## src/rtl/note_envelope.sv

```systemverilog
// Note envelope generator: attack/sustain/release level gating a tone square wave into PWM.
// Optional input synchronizers enabled by defining NOTE_ENVELOPE_SYNC_EN.
module note_envelope #(
  parameter int C_CLK_FRQ = 100_000_000,
  parameter int C_STEP_US = 1000,
  parameter int C_LVL_W   = 8
) (
  input  logic               clk,
  input  logic               rst,
  input  logic               gate,
  input  logic               wave,
  output logic               pwm_out,
  output logic [C_LVL_W-1:0] level,
  output logic               busy
);

  localparam int C_TICK   = (C_CLK_FRQ / 1_000_000) * C_STEP_US;
  localparam int C_TCNT_W = (C_TICK > 2) ? $clog2(C_TICK) : 1;

  localparam logic [C_TCNT_W-1:0] C_TICK_LAST = C_TCNT_W'(C_TICK - 1);
  localparam logic [C_TCNT_W-1:0] C_TCNT_ONE  = C_TCNT_W'(1);
  localparam logic [C_LVL_W-1:0]  C_LMAX      = '1;
  localparam logic [C_LVL_W-1:0]  C_LVL_ZERO  = '0;
  localparam logic [C_LVL_W-1:0]  C_LVL_ONE   = C_LVL_W'(1);

  if (C_TICK < 2) begin : g_tick_check
    $error("note_envelope: C_TICK must be at least 2");
  end

  // Conditioned inputs seen by the envelope and PWM logic
  logic gate_s;
  logic wave_s;

`ifdef NOTE_ENVELOPE_SYNC_EN
  logic [1:0] gate_ff;
  logic [1:0] wave_ff;

  always_ff @(posedge clk) begin
    if (rst) begin
      gate_ff <= 2'b00;
      wave_ff <= 2'b00;
    end else begin
      gate_ff <= {gate_ff[0], gate};
      wave_ff <= {wave_ff[0], wave};
    end
  end

  assign gate_s = gate_ff[1];
  assign wave_s = wave_ff[1];
`else
  assign gate_s = gate;
  assign wave_s = wave;
`endif

  // Step timebase
  logic [C_TCNT_W-1:0] tick_cnt;
  logic                tick;

  assign tick = (tick_cnt == C_TICK_LAST);

  always_ff @(posedge clk) begin
    if (rst) begin
      tick_cnt <= '0;
    end else if (tick) begin
      tick_cnt <= '0;
    end else begin
      tick_cnt <= tick_cnt + C_TCNT_ONE;
    end
  end

  // Envelope FSM
  typedef enum logic [1:0] {
    S_IDLE    = 2'd0,
    S_ATTACK  = 2'd1,
    S_SUSTAIN = 2'd2,
    S_RELEASE = 2'd3
  } state_t;

  state_t             state;
  state_t             state_nxt;
  logic [C_LVL_W-1:0] level_nxt;

  always_ff @(posedge clk) begin
    if (rst) begin
      state <= S_IDLE;
      level <= '0;
      busy  <= 1'b0;
    end else begin
      state <= state_nxt;
      level <= level_nxt;
      busy  <= (state_nxt != S_IDLE);
    end
  end

  // A gate-driven transition always wins over a pending step in the same cycle.
  always_comb begin
    state_nxt = state;
    level_nxt = level;
    case (state)
      S_IDLE: begin
        level_nxt = C_LVL_ZERO;
        if (gate_s) begin
          state_nxt = S_ATTACK;
        end
      end
      S_ATTACK: begin
        if (!gate_s) begin
          state_nxt = S_RELEASE;
        end else if (level == C_LMAX) begin
          state_nxt = S_SUSTAIN;
        end else if (tick) begin
          level_nxt = level + C_LVL_ONE;
          if (level == C_LMAX - C_LVL_ONE) begin
            state_nxt = S_SUSTAIN;
          end
        end
      end
      S_SUSTAIN: begin
        level_nxt = C_LMAX;
        if (!gate_s) begin
          state_nxt = S_RELEASE;
        end
      end
      S_RELEASE: begin
        if (gate_s) begin
          state_nxt = S_ATTACK;
        end else if (level == C_LVL_ZERO) begin
          state_nxt = S_IDLE;
        end else if (tick) begin
          level_nxt = level - C_LVL_ONE;
          if (level == C_LVL_ONE) begin
            state_nxt = S_IDLE;
          end
        end
      end
      default: begin
        state_nxt = S_IDLE;
        level_nxt = C_LVL_ZERO;
      end
    endcase
  end

  // PWM: duty is level / 2^C_LVL_W, gated by the tone wave
  logic [C_LVL_W-1:0] pwm_cnt;

  always_ff @(posedge clk) begin
    if (rst) begin
      pwm_cnt <= '0;
      pwm_out <= 1'b0;
    end else begin
      pwm_cnt <= pwm_cnt + C_LVL_ONE;
      pwm_out <= wave_s & (pwm_cnt < level);
    end
  end

endmodule

```

## config.mk

```make
export PLATFORM = asap7
export DESIGN_NAME = note_envelope
export DESIGN_NICKNAME = d
export VERILOG_FILES = /design/src/rtl/note_envelope.sv
export SDC_FILE = /design/constraint.sdc
export NUM_CORES = 1
export LEC_CHECK = 0
export ABC_AREA = 1
export BUFFER_PORTS_ARGS = -buffer_cell BUFx4_ASAP7_75t_R
export CORE_UTILIZATION = 55
export CORNER = WC
export DETAILED_ROUTE_END_ITERATION = 8
export GPL_TIMING_DRIVEN = 0
export PLACE_DENSITY = 0.76
export SETUP_SLACK_MARGIN = 20.0
export SYNTH_ARGS = -nofsm -noshare
export SYNTH_HDL_FRONTEND = slang
export SYNTH_SLANG_ARGS = --single-unit
```

## constraint.sdc

```tcl
# times in ps, capacitances in fF
create_clock -name clk -period 420 [get_ports clk]
set_input_delay 42 -clock clk [delete_from_list [all_inputs] [get_ports clk]]
set_output_delay 42 -clock clk [all_outputs]
set_load 10 [all_outputs]
```

==> impl_metrics.env, run 1 <==
export IMPL_wl_per_cell_um=1.455
export IMPL_min_delay_start="wave"
export IMPL_synthSimpleGateAreaFrac_pct=38.36
export IMPL_wl_um=585
export IMPL_grt_max_degree=13
export IMPL_die_area_um2=99.72
export IMPL_vias_per_cell=6.114
export IMPL_grt_util_m2_pct=18.22
export IMPL_post_route_drc_count=0
export IMPL_die_w_um=9.986
export IMPL_critical_path_arrival_ps=490
export IMPL_leakagePower_nw=557.6
export IMPL_ys_ff_latch=37
export IMPL_hold_depth=4
export IMPL_synth_comb_area_leader="simple AND/OR/NAND/NOR gates"
export IMPL_n_antenna_cell=0
export IMPL_timing_fmax_ghz=2.431
export IMPL_track_usage_pct=7.680
export IMPL_critPathKind="reg2reg"
export IMPL_cts_buffer_depth=2
export IMPL_synth_nets=294
export IMPL_dr_wl_m4_um=38
export IMPL_area_growth_pct=20.41
export IMPL_holdPathEnd="pwm_out"
export IMPL_drtIter0Drc=25
export IMPL_grt_pass1_vias=2333
export IMPL_yosys_warnings=1
export IMPL_slew_limit_headroom_pct=67.90
export IMPL_ff2ff_path_depth=9
export IMPL_synth_distinct_cells=32
export IMPL_placedCellCount=360
export IMPL_clk_latency_ps=82
export IMPL_hold_viol=0
export IMPL_skew_ps=9.792
export IMPL_finalCriticalPeriod_ps=411.4
export IMPL_crit_path_max_fanout=8
export IMPL_ys_seq_area_share_pct=30.76
export IMPL_maxCapViolCount=0
export IMPL_synth_top_area_share_pct=30.76
export IMPL_initial_core_util_pct=56.44
export IMPL_synthAdderAreaFrac_pct=0
export IMPL_wl_m2_um=257
export IMPL_final_cells=402
export IMPL_holdWs_ps=17.61
export IMPL_port_buffers=12
export IMPL_std_cell_rows=29
export IMPL_end_kind="register"
export IMPL_synth_compound_area_share_pct=18.99
export IMPL_core_um2=62.15
export IMPL_vdd_drop_max_uv=1751
export IMPL_regToRegEndpoint="level[7]"
export IMPL_reg2reg_from="level[0]"
export IMPL_vias=2458
export IMPL_worstSetupStartpoint="level[0]"
export IMPL_grt_use_m3_pct=14.88
export IMPL_synthXorXnorAreaFrac_pct=3.200
export IMPL_outcome="finished, final reports clean"
export IMPL_cts_buffers_inserted=5
export IMPL_hpwl_um=404.9
export IMPL_dr_pass1_iters=3
export IMPL_worst_pin_slew_ps=102.7
export IMPL_crit_required_ps=499
export IMPL_grt_overflow=0
export IMPL_fin_nets=347
export IMPL_yosysTopAreaCell="DFFHQNx1"
export IMPL_rsz0062_at_grt="true"
export IMPL_m3RoutedLength_um=276
export IMPL_cts_sinks=37
export IMPL_finalCritPeriodShare_pct=97.95
export IMPL_powerDensity_nw_per_um2=5506
export IMPL_clk_pin_slew_ps=61
export IMPL_setup_viol=0
export IMPL_die_h_um=9.986
export IMPL_tritoncts="built"
export IMPL_syn_avg_cell_area_um2=0.1210
export IMPL_io_pin_count=14
export IMPL_drive_gt1_share_pct=38.37
export IMPL_h_tree_depth=2
export IMPL_busiest_layer="M2"
export IMPL_grtUsagem4_pct=2.013
export IMPL_min_path_type="in2reg"
export IMPL_root_buffer="BUFx2"
export IMPL_placed_cell_area_um2=38.00
export IMPL_grt_pass1_wl_um=985
export IMPL_synth_cells=290
export IMPL_startpoint_type="register"
export IMPL_yosys_top_cells_area="DFFHQNx1, NAND2x1, NOR2x1"
export IMPL_gp_congestion=0.5667
export IMPL_drv_slew=0
export IMPL_post_route_cell_area_um2=42.24
export IMPL_antenna_left=0
export IMPL_syn_cell_area_um2=35.08
export IMPL_reg2reg_slack_ps=9
## registers in the layout, indices dropped and copies added, names as in the netlist
| signal | count |
|---|---|
| busy | 1 |
| tick_cnt | 17 |
| pwm_cnt | 8 |
| state | 2 |
| level | 8 |
| pwm_out | 1 |
## how the worst max path moves through the flow
stage | depth (start not counted) | slack, ps | to
2_1_floorplan | 9 | 10 | level[5]
3_3_place_gp | 9 | -16 | level[7]
3_5_place_dp | 9 | -17 | level[6]
4_1_cts | 9 | 13 | level[5]
5_1_grt | 9 | -0.4 | level[5]
6_report | 9 | 9 | level[7]
## final cells by class
| type | count | area [µm²] |
|---|---|---|
| Timing Repair Buffer | 45 | 3.732 |
| Clock buffer | 8 | 1.210 |
| Tap cell | 58 | 1.691 |
| Buffer | 8 | 0.8165 |
| Inverter | 45 | 2.304 |
| Multi-Input combinational cell | 201 | 21.70 |
| Fill cell | 325 | 19.92 |
| Sequential cell | 37 | 10.79 |
## cell usage in the layout (no fill, tap or decap), types with 9 or more instances in the layout
| cell type | Yosys | layout |
|---|---|---|
| BUFx2 | 4 | 39 |
| DFFHQNx1 | 37 | 37 |
| NAND2x1 | 38 | 36 |
| INVx1 | 33 | 30 |
| NOR2x1 | 27 | 27 |
| AND3x1 | 19 | 19 |
| AOI21x1 | 17 | 17 |
| AO21x1 | 15 | 15 |
| AND2x2 | 14 | 13 |
| INVx2 | 10 | 12 |
| OA21x2 | 12 | 12 |
| BUFx4 | 0 | 12 |
| NOR2x2 | 8 | 9 |
## stage by stage
stage	TNS, ps	util [%]	power [W]	setup WS [ps]
final	0	67.96	0.0002326	8.613
after global routing	-0.4278	67.96	0.0002393	-0.4278
after CTS	0	66.85	0.0002316	13.13
after detailed placement	-151.9	61.13	0.0001569	-16.89
after global placement	-133.6	61.13	0.0001568	-15.53
after floorplan	0	-	0.0001482	10.25
## routing by layer
metal / up-vias / part of all wire, %
M5: 0 / 2.1
M2: 1329 / 44
M3: 86 / 47
M6: 0 / 0
M1: 1030 / -
M7: - / 0
M4: 13 / 6.5
## logic make-up (layout without fill, tap and decap cells)
logic type                count (synthesis)  count (layout)
DFF                                      37              37
and+or+nand+nor                         132             133
AOI/OAI and AO/OA                        61              61
buffers and inverters                    53             106
xor gates and xnor gates                  7               7
## worst max-delay path, cell delays in order, from the launching register on
cell      delay, ps
DFFHQNx1        120
NAND2x2          42
NOR2x2           35
NAND2x2          24
NOR2x1           16
AO21x2           52
NOR2x2           43
INVx6            31
NAND2x2          25
AOI21x1          15
## power by group
part           total [W]  switching [W]  leakage [nW]  internal, W
Clock          0.0000728      0.0000289          23.1    0.0000438
Combinational  0.0000699      0.0000398           438    0.0000296
Sequential     0.0000900     0.00000295          96.1    0.0000869
## cells in the mapped netlist (all sizes together)
cell / count
AOI21: 17
AO21: 16
BUF: 8
OA21: 12
DFFHQN: 37
XOR2: 7
AOI22: 2
OR3: 7
NAND2: 42
AO221: 1
NOR3: 5
NOR2: 35
NAND3: 7
INV: 45
AO22: 4
OA211: 1
OR2: 1
AND2: 15
OAI22: 1
OAI21: 7
AND3: 20
## repair_timing
item / CTS / global route
setup endpoints to repair: 25 / 18
endpoints found under the hold margin: 0 / 2
setup buffers: 24 / 8
pin swaps: 10 / 8
gates resized for setup: 10 / 2
gates cloned: 1 / 0
hold buffers: 0 / 1
Note: power is estimated with default switching activity, not from simulation.
==> run 2: changes to the inputs <==
--- a/config.mk
+++ b/config.mk
@@ -5,12 +5,11 @@
 export SDC_FILE = /design/constraint.sdc
 export NUM_CORES = 1
 export LEC_CHECK = 0
-export ABC_AREA = 1
 export BUFFER_PORTS_ARGS = -buffer_cell BUFx4_ASAP7_75t_R
+export CORE_MARGIN = 2
 export CORE_UTILIZATION = 55
 export CORNER = WC
 export DETAILED_ROUTE_END_ITERATION = 8
-export GPL_TIMING_DRIVEN = 0
 export PLACE_DENSITY = 0.76
 export SETUP_SLACK_MARGIN = 20.0
 export SYNTH_ARGS = -nofsm -noshare
==> run 2 against run 1 <==
Effect of this change: the run now ends with setup timing unresolved; register-to-register slack got worse by 42 ps; sequential power increased by 14%; wire length increased by 16%; global-route usage decreased by 1.6 points; non-clock buffer count increased by 36; design area decreased by 1.2%; area after synthesis decreased by 3.1%; clock power decreased by 41%; critical path depth decreased by 3; cell count unchanged; largest power group is now combinational cells.
==> impl_metrics.env, run 2 <==
export IMPL_outcome="finished, violations left"
export IMPL_violations="setup timing"
export IMPL_synth_top_area_share_pct=31.75
export IMPL_slew_limit_headroom_pct=66.43
export IMPL_setup_ws_ps=-33.13
export IMPL_cp_cell_sequence="OR4x2 -> OR5x1 -> OR4x1 -> AO21x1 -> OA211x2 -> AOI21x1"
export IMPL_cts_buffer_depth=2
export IMPL_grt_util_m2_pct=13.36
export IMPL_tritoncts="built"
export IMPL_yosys_warnings=1
export IMPL_post_route_cell_area_um2=41.71
export IMPL_p_sw_w=0.0001246
export IMPL_cts_buffers_inserted=5
export IMPL_placed_cell_area_um2=38.96
export IMPL_root_buffer="BUFx2"
export IMPL_synthSimpleGateAreaFrac_pct=30.72
export IMPL_synth_nets=274
export IMPL_p_int_w=0.0001934
export IMPL_grt_use_m3_pct=13.09
export IMPL_clockPowerShare_pct=13.5
export IMPL_syn_cell_area_um2=33.99
export IMPL_cts_sinks=37
export IMPL_leakagePower_nw=571.3
export IMPL_h_tree_depth=2
export IMPL_setup_viol=16
export IMPL_ys_ff_latch=37
export IMPL_combPwrFrac_pct=54.2
export IMPL_track_usage_pct=6.050
export IMPL_drtIter0Drc=108
export IMPL_wl_m2_um=256
export IMPL_ys_seq_area_share_pct=31.75
export IMPL_synth_distinct_cells=39
export IMPL_die_area_um2=140.7
export IMPL_cpPeakStageDelay_ps=109
export IMPL_ff2ff_path_depth=6
export IMPL_seq_power_share_pct=32.3
export IMPL_swShare_pct=39.11
export IMPL_critical_path_arrival_ps=510
export IMPL_hpwl_um=500.4
export IMPL_synthFlopType="DFFHQNx1"
export IMPL_worst_pin_slew_ps=107.4
export IMPL_slowest_stage="DFFHQNx1"
export IMPL_vias=2707
export IMPL_async_reset_ff_share_pct=0
export IMPL_crit_required_ps=476
export IMPL_timing_fmax_ghz=2.207
export IMPL_post_route_drc_count=0
export IMPL_regToRegEndpoint="busy"
export IMPL_antenna_left=0
export IMPL_grt_max_degree=21
export IMPL_drv_slew=0
export IMPL_grt_pass1_wl_um=1124
export IMPL_synthAdderAreaFrac_pct=0.7722
export IMPL_io_pin_count=14
export IMPL_gp_congestion=0.5862
export IMPL_vdd_drop_max_uv=2108
export IMPL_synth_cells=270
export IMPL_yosysTopAreaCell="DFFHQNx1"
export IMPL_reg2reg_from="level[3]"
export IMPL_grt_overflow=0
export IMPL_grtUsagem4_pct=1.473
export IMPL_dr_pass1_iters=4
export IMPL_drive_gt1_share_pct=51.73
export IMPL_initial_core_util_pct=57.81
export IMPL_core_um2=58.79
export IMPL_vias_per_cell=6.734
export IMPL_dr_wl_m4_um=56
export IMPL_crit_end="busy"
export IMPL_m3RoutedLength_um=355
export IMPL_wl_per_cell_um=1.694
export IMPL_die_w_um=11.86
export IMPL_finalCriticalPeriod_ps=453.1
export IMPL_top_register="tick_cnt"
export IMPL_synth_comb_area_leader="simple AND/OR/NAND/NOR gates"
export IMPL_power_total_w=0.0003186
export IMPL_fin_nets=349
export IMPL_reg2reg_slack_ps=-33
export IMPL_min_path_type="in2reg"
export IMPL_area_growth_pct=22.74
export IMPL_crit_path_max_fanout=5
export IMPL_largest_register_ffs=17
export IMPL_final_common_cell="BUFx2"
export IMPL_port_buffers=13
export IMPL_synth_compound_area_share_pct=21.62
export IMPL_std_cell_rows=28
export IMPL_clk_pin_slew_ps=55
export IMPL_skew_ps=9.482
export IMPL_yosysMostFrequentCell="DFFHQNx1"
export IMPL_layout_common_cells="BUFx2, DFFHQNx1, NAND2x1, AND3x1, INVx1"
export IMPL_end_kind="register"
export IMPL_critPathKind="reg2reg"
export IMPL_syn_avg_cell_area_um2=0.1259
export IMPL_yosys_top_cells_area="DFFHQNx1, NAND2x1, AND3x1"
export IMPL_busiest_layer="M2"
export IMPL_worstSetupStartpoint="level[3]"
export IMPL_n_antenna_cell=0
export IMPL_finalCritPeriodShare_pct=107.9
export IMPL_grt_pass1_vias=2493
export IMPL_startpoint_type="register"
export IMPL_wl_um=681
export IMPL_synthTopCellsByCount="DFFHQNx1, INVx1, NAND2x1"
export IMPL_hold_viol=0
export IMPL_rsz0062_at_grt="true"
export IMPL_powerDensity_nw_per_um2=7637
export IMPL_maxCapViolCount=0
export IMPL_clk_latency_ps=81
export IMPL_die_h_um=11.86
export IMPL_synthXorXnorAreaFrac_pct=5.191
export IMPL_layout_top_registers="tick_cnt: 17 flops, level: 8 flops, pwm_cnt: 8 flops"
==> run 2: cell count changes in the layout (fill, tap and decap cells not counted), moves of 6 or more <==
| cell | change |
|---|---|
| INVx1 | -13 |
| BUFx3 | +7 |
| AOI21x1 | -11 |
| NAND2x2 | -6 |
| NOR2x1 | -20 |
| BUFx2 | +26 |
| NAND2x1 | -15 |
| NOR2x2 | -8 |
| OR2x2 | +11 |
| XNOR2x2 | +6 |
| INVx2 | -7 |
| OA211x2 | +10 |
==> run 2: area by class of cell <==
class	instances	area, µm²
fillers	326	17.07
well taps	56	1.633
clock inverters	1	0.07290
clock buffers	7	0.5540
multi-input cells	188	19.95
flip-flops and latches	37	10.79
inverters	24	1.196
repair buffers	89	7.523
==> run 2: how the worst min path moves through the flow <==
stage	slack (ps)	from	cells after the start	end
CTS	-6	rst	2	level[4]
global placement	87	rst	2	busy
detailed placement	89	rst	2	level[4]
finish	19	rst	3	level[4]
global route	15	rst	3	level[4]
floorplan	73	rst	2	level[4]
==> run 2: timing repair <==
action / in CTS / in global routing
setup buffers: 9 / 9
pin swaps: 21 / 12
endpoints found under the setup margin: 24 / 25
gates cloned: 0 / 1
gates resized for setup: 12 / 2
endpoints found under the hold margin: 6 / 7
==> run 2: metrics by stage <==
stage	instances	setup TNS, ps	util (%)	worst slack (ps)	hold slack [ps]
after floorplan	270	-428.6	-	-66.68	73.41
after global placement	373	-113.9	66.27	-24.49	87.27
after detailed placement	373	-177.0	66.27	-29.72	88.75
after CTS	390	-257.7	69.22	-31.92	-6.049
after global routing	402	-524.6	70.96	-44.23	14.71
final	402	-265.1	70.96	-33.13	18.50
==> run 2: cells by family after synthesis <==
family	count (synthesis)
AND/OR/NAND/NOR	111
adder cells (fa/ha/maj)	2
flip-flops	37
buffers and inverters	45
AO/OA/AOI/OAI	64
XOR/XNOR	11
==> run 2: power groups by stage <==
stage | combinational (W) | sequential [W] | clock, W
floorplan | 0.000147 | 0.000105 | 0
global placement | 0.000164 | 0.000106 | 0
detailed placement | 0.000165 | 0.000106 | 0
CTS | 0.000167 | 0.000103 | 0.0000435
global route | 0.000179 | 0.000104 | 0.0000458
finish | 0.000173 | 0.000103 | 0.0000430
==> run 2: per-layer routing <==
| metal | vias up | part of all wire, % |
|---|---|---|
| M1 | 1092 | - |
| M2 | 1425 | 38 |
| M3 | 168 | 52 |
| M4 | 22 | 8.2 |
| M5 | 0 | 2.1 |
| M6 | 0 | 0 |
| M7 | - | 0 |
==> run 2: critical path, delay by kind of cell (launching register included) <==
kind,cells,cell delay (ps)
simple gates,3,207
compound gates,3,113
flops,1,109
==> run 3: changes to the inputs <==
--- a/config.mk
+++ b/config.mk
@@ -10,7 +10,7 @@
 export CORE_UTILIZATION = 55
 export CORNER = WC
 export DETAILED_ROUTE_END_ITERATION = 8
-export PLACE_DENSITY = 0.76
+export PLACE_DENSITY = 0.82
 export SETUP_SLACK_MARGIN = 20.0
 export SYNTH_ARGS = -nofsm -noshare
 export SYNTH_HDL_FRONTEND = slang
==> constraint.sdc (replaced) <==
# times in ps, capacitances in fF
create_clock -name clk -period 420 [get_ports clk]
set_input_delay 42 -clock clk [delete_from_list [all_inputs] [get_ports clk]]
set_output_delay 42 -clock clk [all_outputs]
set_load 5 [all_outputs]
==> run 3 against run 2 <==
Effect of this change: the flow still finishes with violations (setup timing); combinational power about the same; non-clock buffer count increased by 13; largest power group unchanged; sequential share of layout area shrank 0.74 points.
==> impl_metrics.env, run 3 (synthesis results as in run 2) <==
export IMPL_outcome="finished, violations left"
export IMPL_violations="setup timing"
export IMPL_fin_nets=362
export IMPL_path_depth=8
export IMPL_largest_register_ffs=17
export IMPL_powerDensity_nw_per_um2=7937
export IMPL_finalCriticalPeriod_ps=462.7
export IMPL_n_antenna_cell=0
export IMPL_crit_required_ps=498
export IMPL_track_usage_pct=5.628
export IMPL_gp_congestion=0.5928
export IMPL_grt_max_degree=21
export IMPL_grt_pass1_vias=2455
export IMPL_post_route_drc_count=0
export IMPL_reg2reg_slack_ps=-43
export IMPL_ff2ff_path_depth=8
export IMPL_crit_end="state[1]"
export IMPL_finalCritPeriodShare_pct=110.2
export IMPL_min_delay_start="rst"
export IMPL_vias=2713
export IMPL_drv_slew=0
export IMPL_vdd_drop_max_uv=2668
export IMPL_critical_path_arrival_ps=541
export IMPL_reg2reg_from="tick_cnt[0]"
export IMPL_min_path_type="in2reg"
export IMPL_initial_core_util_pct=57.81
export IMPL_layout_top_registers="tick_cnt: 17 flops, level: 8 flops, pwm_cnt: 8 flops"
export IMPL_regToRegEndpoint="state[1]"
export IMPL_top_register="tick_cnt"
export IMPL_leakagePower_nw=590.7
export IMPL_crit_path_max_fanout=5
export IMPL_critPathKind="reg2reg"
export IMPL_crit_buf_inv=3
export IMPL_cts_buffer_depth=2
export IMPL_antenna_left=0
export IMPL_maxCapViolCount=0
export IMPL_final_common_cell="BUFx2"
export IMPL_setup_ws_ps=-42.65
export IMPL_area_growth_pct=26.34
export IMPL_hpwl_um=473.3
export IMPL_std_cell_rows=28
export IMPL_skew_ps=9.785
export IMPL_clk_latency_ps=82
export IMPL_io_pin_count=14
export IMPL_power_total_w=0.0003408
export IMPL_slowest_stage="DFFHQNx1"
export IMPL_drive_gt1_share_pct=52.09
export IMPL_port_buffers=13
export IMPL_fin_setup_tns_ps=-500.4
export IMPL_slew_limit_headroom_pct=71.20
export IMPL_timing_fmax_ghz=2.161
export IMPL_grt_overflow=0
export IMPL_vias_per_cell=6.537
export IMPL_tritoncts="built"
export IMPL_core_um2=58.79
export IMPL_cts_buffers_inserted=5
export IMPL_worst_pin_slew_ps=92.15
export IMPL_layout_common_cells="BUFx2, DFFHQNx1, INVx1, NAND2x1, AND3x1"
export IMPL_cpPeakStageDelay_ps=95
export IMPL_h_tree_depth=2
export IMPL_root_buffer="BUFx2"
export IMPL_worstSetupStartpoint="tick_cnt[0]"
export IMPL_hold_depth=3
export IMPL_cp_cell_sequence="OR5x1 -> BUFx2 -> BUFx2 -> INVx1 -> AND4x2 -> AO211x2 -> OA211x2 -> NOR2x1"
export IMPL_dr_pass1_iters=4
export IMPL_hold_viol=0
export IMPL_die_h_um=11.86
export IMPL_wl_per_cell_um=1.619
export IMPL_drtIter0Drc=73
export IMPL_critPathTopFamily="simple AND/OR/NAND/NOR gates"
export IMPL_clk_pin_slew_ps=61
export IMPL_die_w_um=11.86
export IMPL_utilization_pct=73.04
export IMPL_grt_pass1_wl_um=1049
export IMPL_cts_sinks=37
export IMPL_rsz0062_at_grt="true"
export IMPL_cpMostUsedCell="BUFx2"
export IMPL_die_area_um2=140.7
export IMPL_end_kind="register"
export IMPL_startpoint_type="register"
export IMPL_setup_viol=24
export IMPL_wl_um=672
==> run 3: worst reg2reg max path, delay by kind of cell (launching register included) <==
kind	cells	stage delay, ps
and+or+nand+nor	3	174
DFF	1	95
buffers and inverters	3	98
AOI/OAI and AO/OA	2	91
==> run 3: area by class of cell <==
class | instances | area [µm²]
clock buffers | 7 | 1.006
flip-flops and latches | 37 | 10.79
multi-input cells | 188 | 19.83
clock inverters | 1 | 0.1166
repair buffers | 102 | 8.427
well taps | 56 | 1.633
fillers | 266 | 15.85
inverters | 24 | 1.137
==> run 3: worst min-delay path by stage <==
stage	slack, ps	endpoint
2_1_floorplan	73	level[4]
5_1_grt	9	level[4]
4_1_cts	10	level[4]
3_5_place_dp	87	busy
3_3_place_gp	87	busy
6_report	12	level[4]
==> run 3: report_power, final <==
part | internal (W) | switching [W] | leakage (nW) | total, W
logic | 0.0000909 | 0.0000800 | 472 | 0.000171
registers | 0.0000957 | 0.00000622 | 97.5 | 0.000102
clock network | 0.0000375 | 0.0000298 | 21.0 | 0.0000674
==> run 3: timing repair <==
action,4_1_cts,5_1_grt
pin swaps,14,16
gates resized for setup,3,9
hold endpoints to repair,7,0
setup buffers,12,19
setup endpoints to repair,22,25
hold buffers,2,0
cloned,0,1
==> run 3: per-stage QoR <==
step	instances	setup slack, ps	hold slack, ps	cell area (µm²)
2_1_floorplan	270	-66.68	73.41	34.06
3_3_place_gp	373	-28.50	86.96	38.90
3_5_place_dp	373	-35.43	86.98	38.90
4_1_cts	395	-36.13	9.766	41.16
5_1_grt	415	-56.48	9.124	42.94
6_report	415	-42.65	12.38	42.94
==> run 3: per-layer routing <==
metal | wire, µm | GRT usage, % | share of wire, %
M2 | 256 | 13.06 | 38
M3 | 334 | 11.04 | 50
M4 | 70 | 1.791 | 10
M5 | 10 | 1.395 | 1.5
M6 | 0 | 0 | 0
M7 | 0 | 0 | 0
